<file path="src/rtl/fetch_unit_if.sv">
// Fetch-to-ROM/decode bundle: ROM address and instruction return, decode control
// inputs, and the fetched instruction with its PC and status.
interface fetch_unit_if #(parameter int CNT_W = 32);
    logic [31:0]      Address;
    logic [31:0]      Instr;
    logic             Stall;
    logic             Branch;
    logic [15:0]      BranchOffset;
    logic             Jump;
    logic [25:0]      JumpTarget;
    logic             Halt;
    logic [31:0]      InstrOut;
    logic [31:0]      InstrPC;
    logic             InstrValid;
    logic             Halted;
    logic [CNT_W-1:0] FetchCount;

    modport master (
        input  Instr, Stall, Branch, BranchOffset, Jump, JumpTarget, Halt,
        output Address, InstrOut, InstrPC, InstrValid, Halted, FetchCount
    );
    modport slave (
        output Instr, Stall, Branch, BranchOffset, Jump, JumpTarget, Halt,
        input  Address, InstrOut, InstrPC, InstrValid, Halted, FetchCount
    );
endinterface

</file>
<file path="src/rtl/fetch_unit.sv">
// Instruction fetch stage: owns the PC, addresses the synchronous ROM, tags the
// returned word with its PC, and handles redirects, stalls and halt.
module fetch_unit #(
    parameter logic [31:0] RESET_PC = 32'h0,
    parameter int          CNT_W    = 32
) (
    input  logic CLK,
    input  logic RST,
    fetch_unit_if.master bus
);
    typedef enum logic [1:0] {FILL, RUN, HALTED} state_t;

    state_t           state;
    logic [31:0]      pc;
    logic [31:0]      instr_pc;
    logic             instr_valid;
    logic             halted;
    logic [CNT_W-1:0] fetch_count;
    logic [31:0]      addr;
    logic [31:0]      ipc_plus1;
    logic [31:0]      br_target;
    logic [31:0]      jmp_target;

    assign ipc_plus1  = instr_pc + 32'd1;
    assign br_target  = ipc_plus1 + {{16{bus.BranchOffset[15]}}, bus.BranchOffset};
    assign jmp_target = {ipc_plus1[31:26], bus.JumpTarget};

    // A stalled live instruction re-reads its own word so InstrOut stays put.
    always_comb begin
        addr = pc;
        if (state != HALTED && bus.Stall && instr_valid)
            addr = instr_pc;
    end

    always_ff @(posedge CLK or posedge RST) begin
        if (RST) begin
            state       <= FILL;
            pc          <= RESET_PC;
            instr_pc    <= 32'h0;
            instr_valid <= 1'b0;
            halted      <= 1'b0;
            fetch_count <= '0;
        end else begin
            case (state)
                FILL: begin
                    instr_pc    <= pc;
                    pc          <= pc + 32'd1;
                    instr_valid <= 1'b1;
                    if (fetch_count != '1) fetch_count <= fetch_count + 1'b1;
                    state       <= RUN;
                end
                RUN: begin
                    if (bus.Halt && instr_valid) begin
                        instr_valid <= 1'b0;
                        halted      <= 1'b1;
                        state       <= HALTED;
                    end else if (bus.Stall) begin
                        instr_valid <= instr_valid;
                    end else if (bus.Jump && instr_valid) begin
                        pc          <= jmp_target;
                        instr_valid <= 1'b0;
                    end else if (bus.Branch && instr_valid) begin
                        pc          <= br_target;
                        instr_valid <= 1'b0;
                    end else begin
                        instr_pc    <= addr;
                        pc          <= addr + 32'd1;
                        instr_valid <= 1'b1;
                        if (fetch_count != '1) fetch_count <= fetch_count + 1'b1;
                    end
                end
                HALTED: begin
                    instr_valid <= 1'b0;
                    halted      <= 1'b1;
                end
                default: state <= FILL;
            endcase
        end
    end

    assign bus.Address    = addr;
    assign bus.InstrOut   = bus.Instr;
    assign bus.InstrPC    = instr_pc;
    assign bus.InstrValid = instr_valid;
    assign bus.Halted     = halted;
    assign bus.FetchCount = fetch_count;
endmodule

</file>
<file path="src/flat_wrapper.sv">
// flat-port wrapper written by rule: the top's interface ports become plain ports
module fetch_unit_flat 
#(
    parameter logic [31:0] RESET_PC = 32'h0,
    parameter int          CNT_W    = 32
)
  (CLK, RST, bus_Instr, bus_Stall, bus_Branch, bus_BranchOffset, bus_Jump, bus_JumpTarget, bus_Halt, bus_Address, bus_InstrOut, bus_InstrPC, bus_InstrValid, bus_Halted, bus_FetchCount);
  fetch_unit_if #(.CNT_W(CNT_W)) bus_i ();
  input  logic CLK;
  input  logic RST;
  input wire logic [$bits(bus_i.Instr)-1:0] bus_Instr;
  input wire logic [$bits(bus_i.Stall)-1:0] bus_Stall;
  input wire logic [$bits(bus_i.Branch)-1:0] bus_Branch;
  input wire logic [$bits(bus_i.BranchOffset)-1:0] bus_BranchOffset;
  input wire logic [$bits(bus_i.Jump)-1:0] bus_Jump;
  input wire logic [$bits(bus_i.JumpTarget)-1:0] bus_JumpTarget;
  input wire logic [$bits(bus_i.Halt)-1:0] bus_Halt;
  output wire logic [$bits(bus_i.Address)-1:0] bus_Address;
  output wire logic [$bits(bus_i.InstrOut)-1:0] bus_InstrOut;
  output wire logic [$bits(bus_i.InstrPC)-1:0] bus_InstrPC;
  output wire logic [$bits(bus_i.InstrValid)-1:0] bus_InstrValid;
  output wire logic [$bits(bus_i.Halted)-1:0] bus_Halted;
  output wire logic [$bits(bus_i.FetchCount)-1:0] bus_FetchCount;
  assign bus_i.Instr = bus_Instr;
  assign bus_i.Stall = bus_Stall;
  assign bus_i.Branch = bus_Branch;
  assign bus_i.BranchOffset = bus_BranchOffset;
  assign bus_i.Jump = bus_Jump;
  assign bus_i.JumpTarget = bus_JumpTarget;
  assign bus_i.Halt = bus_Halt;
  assign bus_Address = bus_i.Address;
  assign bus_InstrOut = bus_i.InstrOut;
  assign bus_InstrPC = bus_i.InstrPC;
  assign bus_InstrValid = bus_i.InstrValid;
  assign bus_Halted = bus_i.Halted;
  assign bus_FetchCount = bus_i.FetchCount;
  fetch_unit #(.RESET_PC(RESET_PC), .CNT_W(CNT_W)) u_core (.CLK(CLK), .RST(RST), .bus(bus_i));
endmodule
</file>
<file path="config.mk">
export PLATFORM = ihp-sg13g2
export DESIGN_NAME = fetch_unit_flat
export DESIGN_NICKNAME = d
export VERILOG_FILES = /design/src/rtl/fetch_unit_if.sv /design/src/rtl/fetch_unit.sv /design/src/flat_wrapper.sv
export SDC_FILE = /design/constraint.sdc
export NUM_CORES = 1
export LEC_CHECK = 0
export ABC_AREA = 1
export CORE_ASPECT_RATIO = 0.5
export CORE_MARGIN = 20
export CORE_UTILIZATION = 59
export CTS_CLUSTER_SIZE = 6
export DETAILED_ROUTE_END_ITERATION = 16
export DONT_BUFFER_PORTS = 1
export PLACE_DENSITY_LB_ADDON = 0.3
export SETUP_SLACK_MARGIN = 0.5
export SYNTH_ARGS = -nofsm -noshare
export SYNTH_HDL_FRONTEND = slang
export SYNTH_SLANG_ARGS = --single-unit
export TNS_END_PERCENT = 100
</file>
<file path="constraint.sdc">
create_clock -name CLK -period 3.1 [get_ports CLK]
set_input_delay 0.31 -clock CLK [delete_from_list [all_inputs] [get_ports CLK]]
set_output_delay 0.31 -clock CLK [all_outputs]
set_load 0.02 [all_outputs]
</file>
<file path="ihp-sg13g2_excerpts/config.mk">
# Excerpt of ihp-sg13g2/config.mk
# The design's config.mk overrides what is set with ?=.
export DONT_USE_CELLS += \
sg13g2_lgcp_1 \
sg13g2_sighold \
sg13g2_slgcp_1 \
sg13g2_dfrbp_2
export CORE_MARGIN ?= 17.5
export PLACE_DENSITY ?= 0.65
export MIN_ROUTING_LAYER    ?= Metal2
export MAX_ROUTING_LAYER    ?= Metal5
</file>
<file path="ihp-sg13g2_excerpts/tech.lef">
# Excerpt of ihp-sg13g2/lef/sg13g2_tech.lef
LAYER Metal1
  TYPE ROUTING ;
  DIRECTION HORIZONTAL ;
  PITCH 0.42 ;
  WIDTH 0.16 ;
END Metal1
LAYER Metal2
  TYPE ROUTING ;
  DIRECTION VERTICAL ;
  PITCH 0.48 ;
  WIDTH 0.20 ;
END Metal2
LAYER Metal3
  TYPE ROUTING ;
  DIRECTION HORIZONTAL ;
  PITCH 0.42 ;
  WIDTH 0.20 ;
END Metal3
LAYER Metal4
  TYPE ROUTING ;
  DIRECTION VERTICAL ;
  PITCH 0.48 ;
  WIDTH 0.20 ;
END Metal4
LAYER Metal5
  TYPE ROUTING ;
  DIRECTION HORIZONTAL ;
  PITCH 0.42 ;
  WIDTH 0.20 ;
END Metal5
# Excerpt of ihp-sg13g2/lef/sg13g2_stdcell.lef
SITE CoreSite
  CLASS CORE ;
  SIZE 0.48 BY 3.78 ;
END CoreSite
</file>
<file path="ihp-sg13g2_excerpts/setRC.tcl">
# Excerpt of ihp-sg13g2/setRC.tcl
# kohm/um and pF/um, for estimates until the routed wires are extracted.
set_layer_rc -layer Metal2 -resistance 2.53519E-03 -capacitance 1.69121E-04
set_layer_rc -layer Metal3 -resistance 1.54329E-03 -capacitance 1.82832E-04
set_layer_rc -layer Metal4 -resistance 6.31424E-04 -capacitance 1.66454E-04
set_layer_rc -layer Metal5 -resistance 6.84051E-04 -capacitance 8.57431E-05
set_wire_rc -signal -resistance 2.07259E-03 -capacitance 1.73072E-04
set_wire_rc -clock -resistance 2.48603E-03 -capacitance 1.44812E-04
</file>
<file path="ihp-sg13g2_excerpts/cells.lib">
/* Excerpt of the cell library that the flow read, with its values unchanged. Cells: for some kinds
   of gate, the type with the most instances after synthesis. Some cells of the worst setup path
   after synthesis are included. Delay tables are given for some arcs of that path, cut to the rows
   and columns near its slews and loads. Of an arc's conditions, only those that set its delay on
   the path are kept. Everything else is left out. */
/* ihp-sg13g2/lib/sg13g2_stdcell_typ_1p20V_25C.lib */
library (sg13g2_stdcell_typ_1p20V_25C) {
  delay_model : table_lookup;
  capacitive_load_unit (1,pf);
  leakage_power_unit : "1pW";
  time_unit : "1ns";
  voltage_unit : "1V";
  nom_temperature : 25;
  nom_voltage : 1.2;
  operating_conditions (sg13g2_stdcell_typ_1p20V_25C) {
    process : 1;
    temperature : 25;
    voltage : 1.2;
  }
  lu_table_template (TIMING_DELAY_7x7ds1) {
    variable_1 : input_net_transition;
    variable_2 : total_output_net_capacitance;
  }
  cell (sg13g2_a21oi_1) {
    area : 9.072;
    cell_leakage_power : 114.477;
    pin (Y) {
      direction : "output";
      function : "!((A1*A2)+B1)";
    }
    pin (A1) {
      direction : "input";
      capacitance : 0.00301392;
      rise_capacitance : 0.00298592;
      fall_capacitance : 0.00304192;
    }
    pin (A2) {
      direction : "input";
      capacitance : 0.00304949;
      rise_capacitance : 0.00309582;
      fall_capacitance : 0.00300316;
    }
    pin (B1) {
      direction : "input";
      capacitance : 0.00287829;
      rise_capacitance : 0.0029488;
      fall_capacitance : 0.00280779;
    }
  }
  cell (sg13g2_a21oi_2) {
    area : 14.5152;
    pin (Y) {
      direction : "output";
      function : "!((A1*A2)+B1)";
      timing () {
        related_pin : "A1";
        timing_sense : negative_unate;
        timing_type : combinational;
        cell_fall (TIMING_DELAY_7x7ds1) {
          index_1 ("0.0186, 0.0966");
          index_2 ("0.001, 0.0468");
          values ( \
            "0.0360945, 0.133629", \
            "0.0637239, 0.17566" \
          );
        }
      }
    }
    pin (A1) {
      direction : "input";
      capacitance : 0.00581304;
      rise_capacitance : 0.00575811;
      fall_capacitance : 0.00586796;
    }
    pin (A2) {
      direction : "input";
      capacitance : 0.00608028;
      rise_capacitance : 0.00617136;
      fall_capacitance : 0.0059892;
    }
    pin (B1) {
      direction : "input";
      capacitance : 0.00564011;
      rise_capacitance : 0.00578165;
      fall_capacitance : 0.00549856;
    }
  }
  cell (sg13g2_inv_1) {
    area : 5.4432;
    cell_leakage_power : 63.0032;
    pin (Y) {
      direction : "output";
      function : "!(A)";
    }
    pin (A) {
      direction : "input";
      capacitance : 0.00286745;
      rise_capacitance : 0.0029192;
      fall_capacitance : 0.00281571;
    }
  }
  cell (sg13g2_inv_2) {
    area : 7.2576;
    pin (Y) {
      direction : "output";
      function : "!(A)";
      timing () {
        related_pin : "A";
        timing_sense : negative_unate;
        timing_type : combinational;
        cell_fall (TIMING_DELAY_7x7ds1) {
          index_1 ("0.0186, 0.0966");
          index_2 ("0.001, 0.0468");
          values ( \
            "0.0173028, 0.0716669", \
            "0.0342181, 0.117249" \
          );
        }
      }
    }
    pin (A) {
      direction : "input";
      capacitance : 0.00567488;
      rise_capacitance : 0.0057764;
      fall_capacitance : 0.00557335;
    }
  }
  cell (sg13g2_nand2_1) {
    area : 7.2576;
    cell_leakage_power : 81.2456;
    pin (Y) {
      direction : "output";
      function : "!(A*B)";
      timing () {
        related_pin : "A";
        timing_sense : negative_unate;
        timing_type : combinational;
        cell_rise (TIMING_DELAY_7x7ds1) {
          index_1 ("0.0186, 0.0966");
          index_2 ("0.001, 0.0234");
          values ( \
            "0.022718, 0.0868603", \
            "0.0437056, 0.129513" \
          );
        }
      }
    }
    pin (A) {
      direction : "input";
      capacitance : 0.00288593;
      rise_capacitance : 0.00292764;
      fall_capacitance : 0.00284422;
    }
    pin (B) {
      direction : "input";
      capacitance : 0.00297812;
      rise_capacitance : 0.00309603;
      fall_capacitance : 0.0028602;
    }
  }
  cell (sg13g2_nor3_2) {
    area : 16.3296;
    pin (Y) {
      direction : "output";
      function : "!(A+B+C)";
      timing () {
        related_pin : "C";
        timing_sense : negative_unate;
        timing_type : combinational;
        cell_rise (TIMING_DELAY_7x7ds1) {
          index_1 ("0.0186, 0.0966, 0.174");
          index_2 ("0.001, 0.0468");
          values ( \
            "0.0462979, 0.253526", \
            "0.0695274, 0.282839", \
            "0.0837911, 0.313448" \
          );
        }
      }
    }
    pin (A) {
      direction : "input";
      capacitance : 0.00575969;
      rise_capacitance : 0.00569391;
      fall_capacitance : 0.00582547;
    }
    pin (B) {
      direction : "input";
      capacitance : 0.0057518;
      rise_capacitance : 0.00575015;
      fall_capacitance : 0.00575344;
    }
    pin (C) {
      direction : "input";
      capacitance : 0.00557185;
      rise_capacitance : 0.00574315;
      fall_capacitance : 0.00540054;
    }
  }
  cell (sg13g2_o21ai_1) {
    area : 9.072;
    cell_leakage_power : 126.64;
    pin (Y) {
      direction : "output";
      function : "!((A1+A2)*B1)";
      timing () {
        related_pin : "B1";
        timing_sense : negative_unate;
        timing_type : combinational;
        when : "(!A1 * A2)";
        cell_fall (TIMING_DELAY_7x7ds1) {
          index_1 ("0.0186, 0.0966");
          index_2 ("0.001, 0.0234, 0.039");
          values ( \
            "0.0305325, 0.125421, 0.189685", \
            "0.0513187, 0.164905, 0.230136" \
          );
        }
      }
    }
    pin (A1) {
      direction : "input";
      capacitance : 0.00337155;
      rise_capacitance : 0.00346418;
      fall_capacitance : 0.00327892;
    }
    pin (A2) {
      direction : "input";
      capacitance : 0.0033406;
      rise_capacitance : 0.00352754;
      fall_capacitance : 0.00315366;
    }
    pin (B1) {
      direction : "input";
      capacitance : 0.00320963;
      rise_capacitance : 0.00329962;
      fall_capacitance : 0.00311964;
    }
  }
}
</file>
# Cells and area after synthesis, for the excerpt's cell types
[synth_cells_by_type]
columns = ["lib_cell", "count", "total_area_um2"]
rows = [
  ["nand2_1", 179, 1299.1],
  ["inv_1", 177, 963.4],
  ["o21ai_1", 143, 1297.3],
  ["a21oi_1", 138, 1251.9],
  ["inv_2", 10, 72.6],
  ["nor3_2", 6, 98.0],
  ["a21oi_2", 5, 72.6],
  ["types not in the excerpt (25)", 617, 10097.5],
  ["all cells", 1275, 15152.4],
]

# Cell delays on the worst setup path before layout
# No wires, ideal clock.
[synth_launch]
kind = "input port to flip-flop"
port_arrival_ns = 0.3100
[synth_arcs]
columns = ["lib_cell", "pins", "edge_in_out", "in_slew_ns", "fanout", "load_cap_pF", "cell_delay_ns"]
rows = [
  ["nand2_2", "A -> Y", "rise -> fall", 0.0000, 1, 0.0022, 0.0252],
  ["nand2b_2", "A_N -> Y", "fall -> fall", 0.0357, 1, 0.0084, 0.1094],
  ["buf_8", "A -> X", "fall -> fall", 0.0412, 10, 0.0317, 0.0847],
  ["nand2_1", "A -> Y", "fall -> rise", 0.0281, 1, 0.0033, 0.0321],
  ["o21ai_1", "B1 -> Y", "rise -> fall", 0.0322, 2, 0.0059, 0.0558],
  ["inv_1", "A -> Y", "fall -> rise", 0.0681, 3, 0.0294, 0.1290],
  ["nand2_2", "B -> Y", "rise -> fall", 0.1297, 4, 0.0140, 0.0972],
  ["nor3_2", "C -> Y", "fall -> rise", 0.0642, 3, 0.0110, 0.1058],
  ["nand2_2", "A -> Y", "rise -> fall", 0.1100, 3, 0.0112, 0.0786],
  ["nor2_2", "B -> Y", "fall -> rise", 0.0603, 3, 0.0137, 0.0848],
  ["nand2_2", "A -> Y", "rise -> fall", 0.0797, 3, 0.0111, 0.0698],
  ["nor3_2", "C -> Y", "fall -> rise", 0.0565, 4, 0.0145, 0.1194],
  ["[8 not listed]", "-", "-", "-", "-", "-", "-"],
  ["nor2_2", "B -> Y", "fall -> rise", 0.0560, 4, 0.0138, 0.0834],
  ["nand3_1", "A -> Y", "rise -> fall", 0.0792, 3, 0.0110, 0.1285],
  ["nor2_2", "B -> Y", "fall -> rise", 0.1255, 3, 0.0122, 0.0998],
  ["inv_2", "A -> Y", "rise -> fall", 0.0846, 2, 0.0082, 0.0441],
  ["nor3_2", "C -> Y", "fall -> rise", 0.0301, 3, 0.0117, 0.0983],
  ["nand2_2", "A -> Y", "rise -> fall", 0.1137, 4, 0.0145, 0.0885],
  ["nor2_2", "B -> Y", "fall -> rise", 0.0695, 2, 0.0088, 0.0711],
  ["a21oi_2", "A1 -> Y", "rise -> fall", 0.0626, 1, 0.0059, 0.0629],
  ["a21oi_2", "A1 -> Y", "fall -> rise", 0.0493, 1, 0.0060, 0.0674],
  ["nand2_2", "B -> Y", "rise -> fall", 0.0550, 1, 0.0055, 0.0550],
  ["nand2_2", "A -> Y", "fall -> rise", 0.0361, 1, 0.0058, 0.0320],
  ["a21oi_2", "A1 -> Y", "rise -> fall", 0.0346, 1, 0.0014, 0.0427],
]
[synth_capture]
t_arrival_ns = 3.1593
required_time_ns = 2.9782
setup_slack_ns = -0.1811

==> impl_metrics.csv <==
group,metric,value,unit
global_routing,antenna_found_initial,0,
clocking,cts_inserted_buffers,17,
worst_setup_path,critPathBufInv,17,
sta,fin_hold_ws,175,ps
yosys,synthCells,1275,
worst_setup_path,arrival,4050,ps
die,start_util,0.611,
place,dp_hpwl,29400,um
die,fp.dieH,153,um
finish,nFillCells,955,
sta,max_freq,258,MHz
worst_setup_path,cp_max_fo,2,
global_routing,grt.overflow.total,0,
worst_setup_path,r2r_cells,46,
die,core-area,24800,um2
finish,layout_commonest_cell,"buf_1",
power_and_ir_drop,ir_worst_vdd,11100,uV
finish,drive_above_1_share,0.177,
finish,layout.nets,1802,
power_and_ir_drop,intPower,5.01,mW
clocking,cts_root_buffer,"buf_8",
finish,fin_util,0.800,
run_status,violations,"fanout limit, setup timing",
routing,route.detailed.drc,0,
yosys,synth-seq-cells,100,
yosys,synth-main-ff-cell,"dfrbpq_1",
die,ios,210,
routing,routedWlPerCell,29.5,um
min_path,worst_hold_path.num_cells,2,
global_routing,grt_pass1_wl,68600,um
routing,vias,11500,
sta,finalClockSkew,12.0,ps
sta,layout_setup_ws,-782,ps
worst_setup_path,cp-end-kind,"flop",
yosys,syn-num-nets,1355,
power_and_ir_drop,fin_total_pwr,9.28,mW
sta,setup_violations,55,
routing,via_per_inst,6.65,
finish,antennaDiodeCount,0,
worst_setup_path,critPathKind,"reg -> reg",
min_path,hold_end,"u_core.state[1]$_DFFE_PP0P_",
sta,drv_fanout,1,
yosys,postSynthAreaPerCell,11.9,um2
worst_setup_path,slowest_delay,200,ps
place,io_buffer_count,0,
sta,finalCritPeriodShare,1.25,
clocking,clockBufferDepth,2,
power_and_ir_drop,power_density,468,nW/um2
worst_setup_path,slowest_stage,"dfrbpq_2",
finish,area_delta_synth_final,30.9,%
routing,drtAntennaViolNets,0,
finish,postLayoutCellArea,19800,um2
run_status,status,"complete, but fails checks",
clocking,cts_tree,"done",
worst_setup_path,critical-path-top-delay-family,"simple AND/OR/NAND/NOR gates",
yosys,ys_warn_count,1,
sta,slew_violations,0,
die,tapCellCount,0,
power_and_ir_drop,p_clk_frac,0.132,
power_and_ir_drop,pwr-share-comb,0.558,
routing,drt_iter0_drc,1342,
power_and_ir_drop,power_switching,4.27,mW
worst_setup_path,rr_endpoint,"u_core.bus.FetchCount[28]$_DFFE_PP0P_",
clocking,h-tree-depth,4,
global_routing,grt_max_degree,18,
clocking,cts_num_sinks,100,
worst_setup_path,reg2reg_setup_slack,-780,ps
yosys,seq_area_frac_synth,0.323,
sta,relSlewSlack,0.809,
clocking,clk_pin_slew,30,ps
sta,tightestPinTransition,480,ps
place,place_area,15900,um2
power_and_ir_drop,switching_share,0.460,
global_routing,grt_pass1_vias,9945,
worst_setup_path,critPathRequiredTime,3270,ps
worst_setup_path,rr_startpoint,"u_core.bus.FetchCount[0]$_DFFE_PP0P_",
finish,final_cell_mix,"buf_1, inv_1, o21ai_1",
worst_setup_path,startpoint_type,"flop",
sta,rsz0062_at_grt,"yes",
place,gp_congestion,0.518,
yosys,synth_area,15200,um2
yosys,synth.distinct_cells,32,
die,rows,29,
min_path,hold_path_startpoint,"bus_Halt",
run,maxCapViolCount,0,
sta,period_minus_slack,3880,ps
power_and_ir_drop,seqPwrFrac,0.310,
sta,finalHoldViolCount,0,
routing,drtPass1Iterations,5,
min_path,hp-class,"in -> reg",
routing,routed_wl,51000,um
die,die_w,267,um
die,die_area,40900,um2
power_and_ir_drop,p_leak,475,nW
global_routing,gr-usage-all-layers,0.142,
sta,fin_setup_tns,-27900,ps
worst_setup_path,path_common_cell,"nor2_2",
clocking,clk_latency,300,ps
==> synth_stat cells, drive strengths merged, types with 8 or more instances <==
master / count / share of area
a21o: 13 / 0.011
a21oi: 143 / 0.087
a22oi: 38 / 0.027
and2: 8 / 0.0048
buf: 87 / 0.052
dfrbpq: 100 / 0.32
inv: 189 / 0.070
nand2: 204 / 0.10
nand2b: 26 / 0.016
nand3: 40 / 0.024
nor2: 145 / 0.073
nor2b: 12 / 0.0074
nor3: 22 / 0.016
o21ai: 143 / 0.086
xnor2: 87 / 0.083
==> layer usage <==
layer | GRT usage | routed length [um] | up-vias
Metal5 | 0 | 88 | -
Metal3 | 0.205 | 20400 | 1157
Metal1 | - | - | 5051
Metal2 | 0.361 | 22700 | 5295
Metal4 | 0.0232 | 7800 | 14
==> through the flow <==
stage               std cells  setup WS, ps
finish                   1732          -782
global route             1732          -987
CTS                      1651         -9.02
detailed placement       1368          -206
global placement         1368         -14.6
floorplan                1275          -144
==> worst max path at each step <==
stage,start,endpoint,slack (ps),depth (start not counted)
3_3_place_gp,bus_Stall,u_core.pc[31]$_DFFE_PP0P_,-10,31
6_report,u_core.bus.FetchCount[0]$_DFFE_PP0P_,u_core.bus.FetchCount[28]$_DFFE_PP0P_,-780,46
3_5_place_dp,bus_Stall,u_core.pc[31]$_DFFE_PP0P_,-210,30
4_1_cts,u_core.bus.InstrPC[1]$_DFFE_PP0P_,u_core.pc[31]$_DFFE_PP0P_,-9,31
2_1_floorplan,bus_Stall,u_core.pc[31]$_DFFE_PP0P_,-140,32
5_1_grt,u_core.bus.FetchCount[0]$_DFFE_PP0P_,u_core.bus.FetchCount[29]$_DFFE_PP0P_,-990,45
==> power by group through the flow <==
stage	clock (mW)	sequential, mW	combinational [mW]
floorplan	0	2.83	3.24
global placement	0	2.85	4.14
detailed placement	0	2.86	4.26
CTS	1.21	2.85	4.57
global route	1.27	2.91	5.58
finish	1.23	2.87	5.18
==> state kept, by name, summed over array words and instances, names as in the netlist <==
| signal | flops |
|---|---|
| u_core.pc | 32 |
| u_core.bus.InstrPC | 32 |
| u_core.bus.InstrValid | 1 |
| u_core.state | 2 |
| u_core.bus.Halted | 1 |
| u_core.bus.FetchCount | 32 |
==> cell type report <==
type                       instances  area (um2)  area share
multi-input combinational        899        8880       0.448
clock inverter                    12        65.3     0.00329
clock buffer                      17         749      0.0378
timing repair buffer             515        4150       0.209
inverter                         189        1090      0.0547
sequential                       100        4910       0.248
==> worst reg2reg max path: cells and delay by family, from the launching register on <==
| family | cells | stage delay [ps] |
|---|---|---|
| buffers and inverters | 17 | 1150 |
| and+or+nand+nor | 28 | 2280 |
| DFF | 1 | 200 |
| xor gates and xnor gates | 1 | 100 |
==> logic make-up (layout without fill, tap and decap cells) <==
| group | after synthesis | count (layout) | share of synthesized area |
|---|---|---|---|
| buffers and inverters | 276 | 733 | 0.122 |
| AND/OR/NAND/NOR | 467 | 467 | 0.252 |
| AO/OA/AOI/OAI | 339 | 339 | 0.213 |
| XOR/XNOR | 93 | 93 | 0.0891 |
| flip-flops | 100 | 100 | 0.323 |
==> repair_timing <==
action,in CTS,in global routing
setup buffers,254,81
setup endpoints to repair,47,56
pin swaps,77,88
gates resized for setup,80,96
hold buffers,0,0
Power figures use the tool's default switching activity.
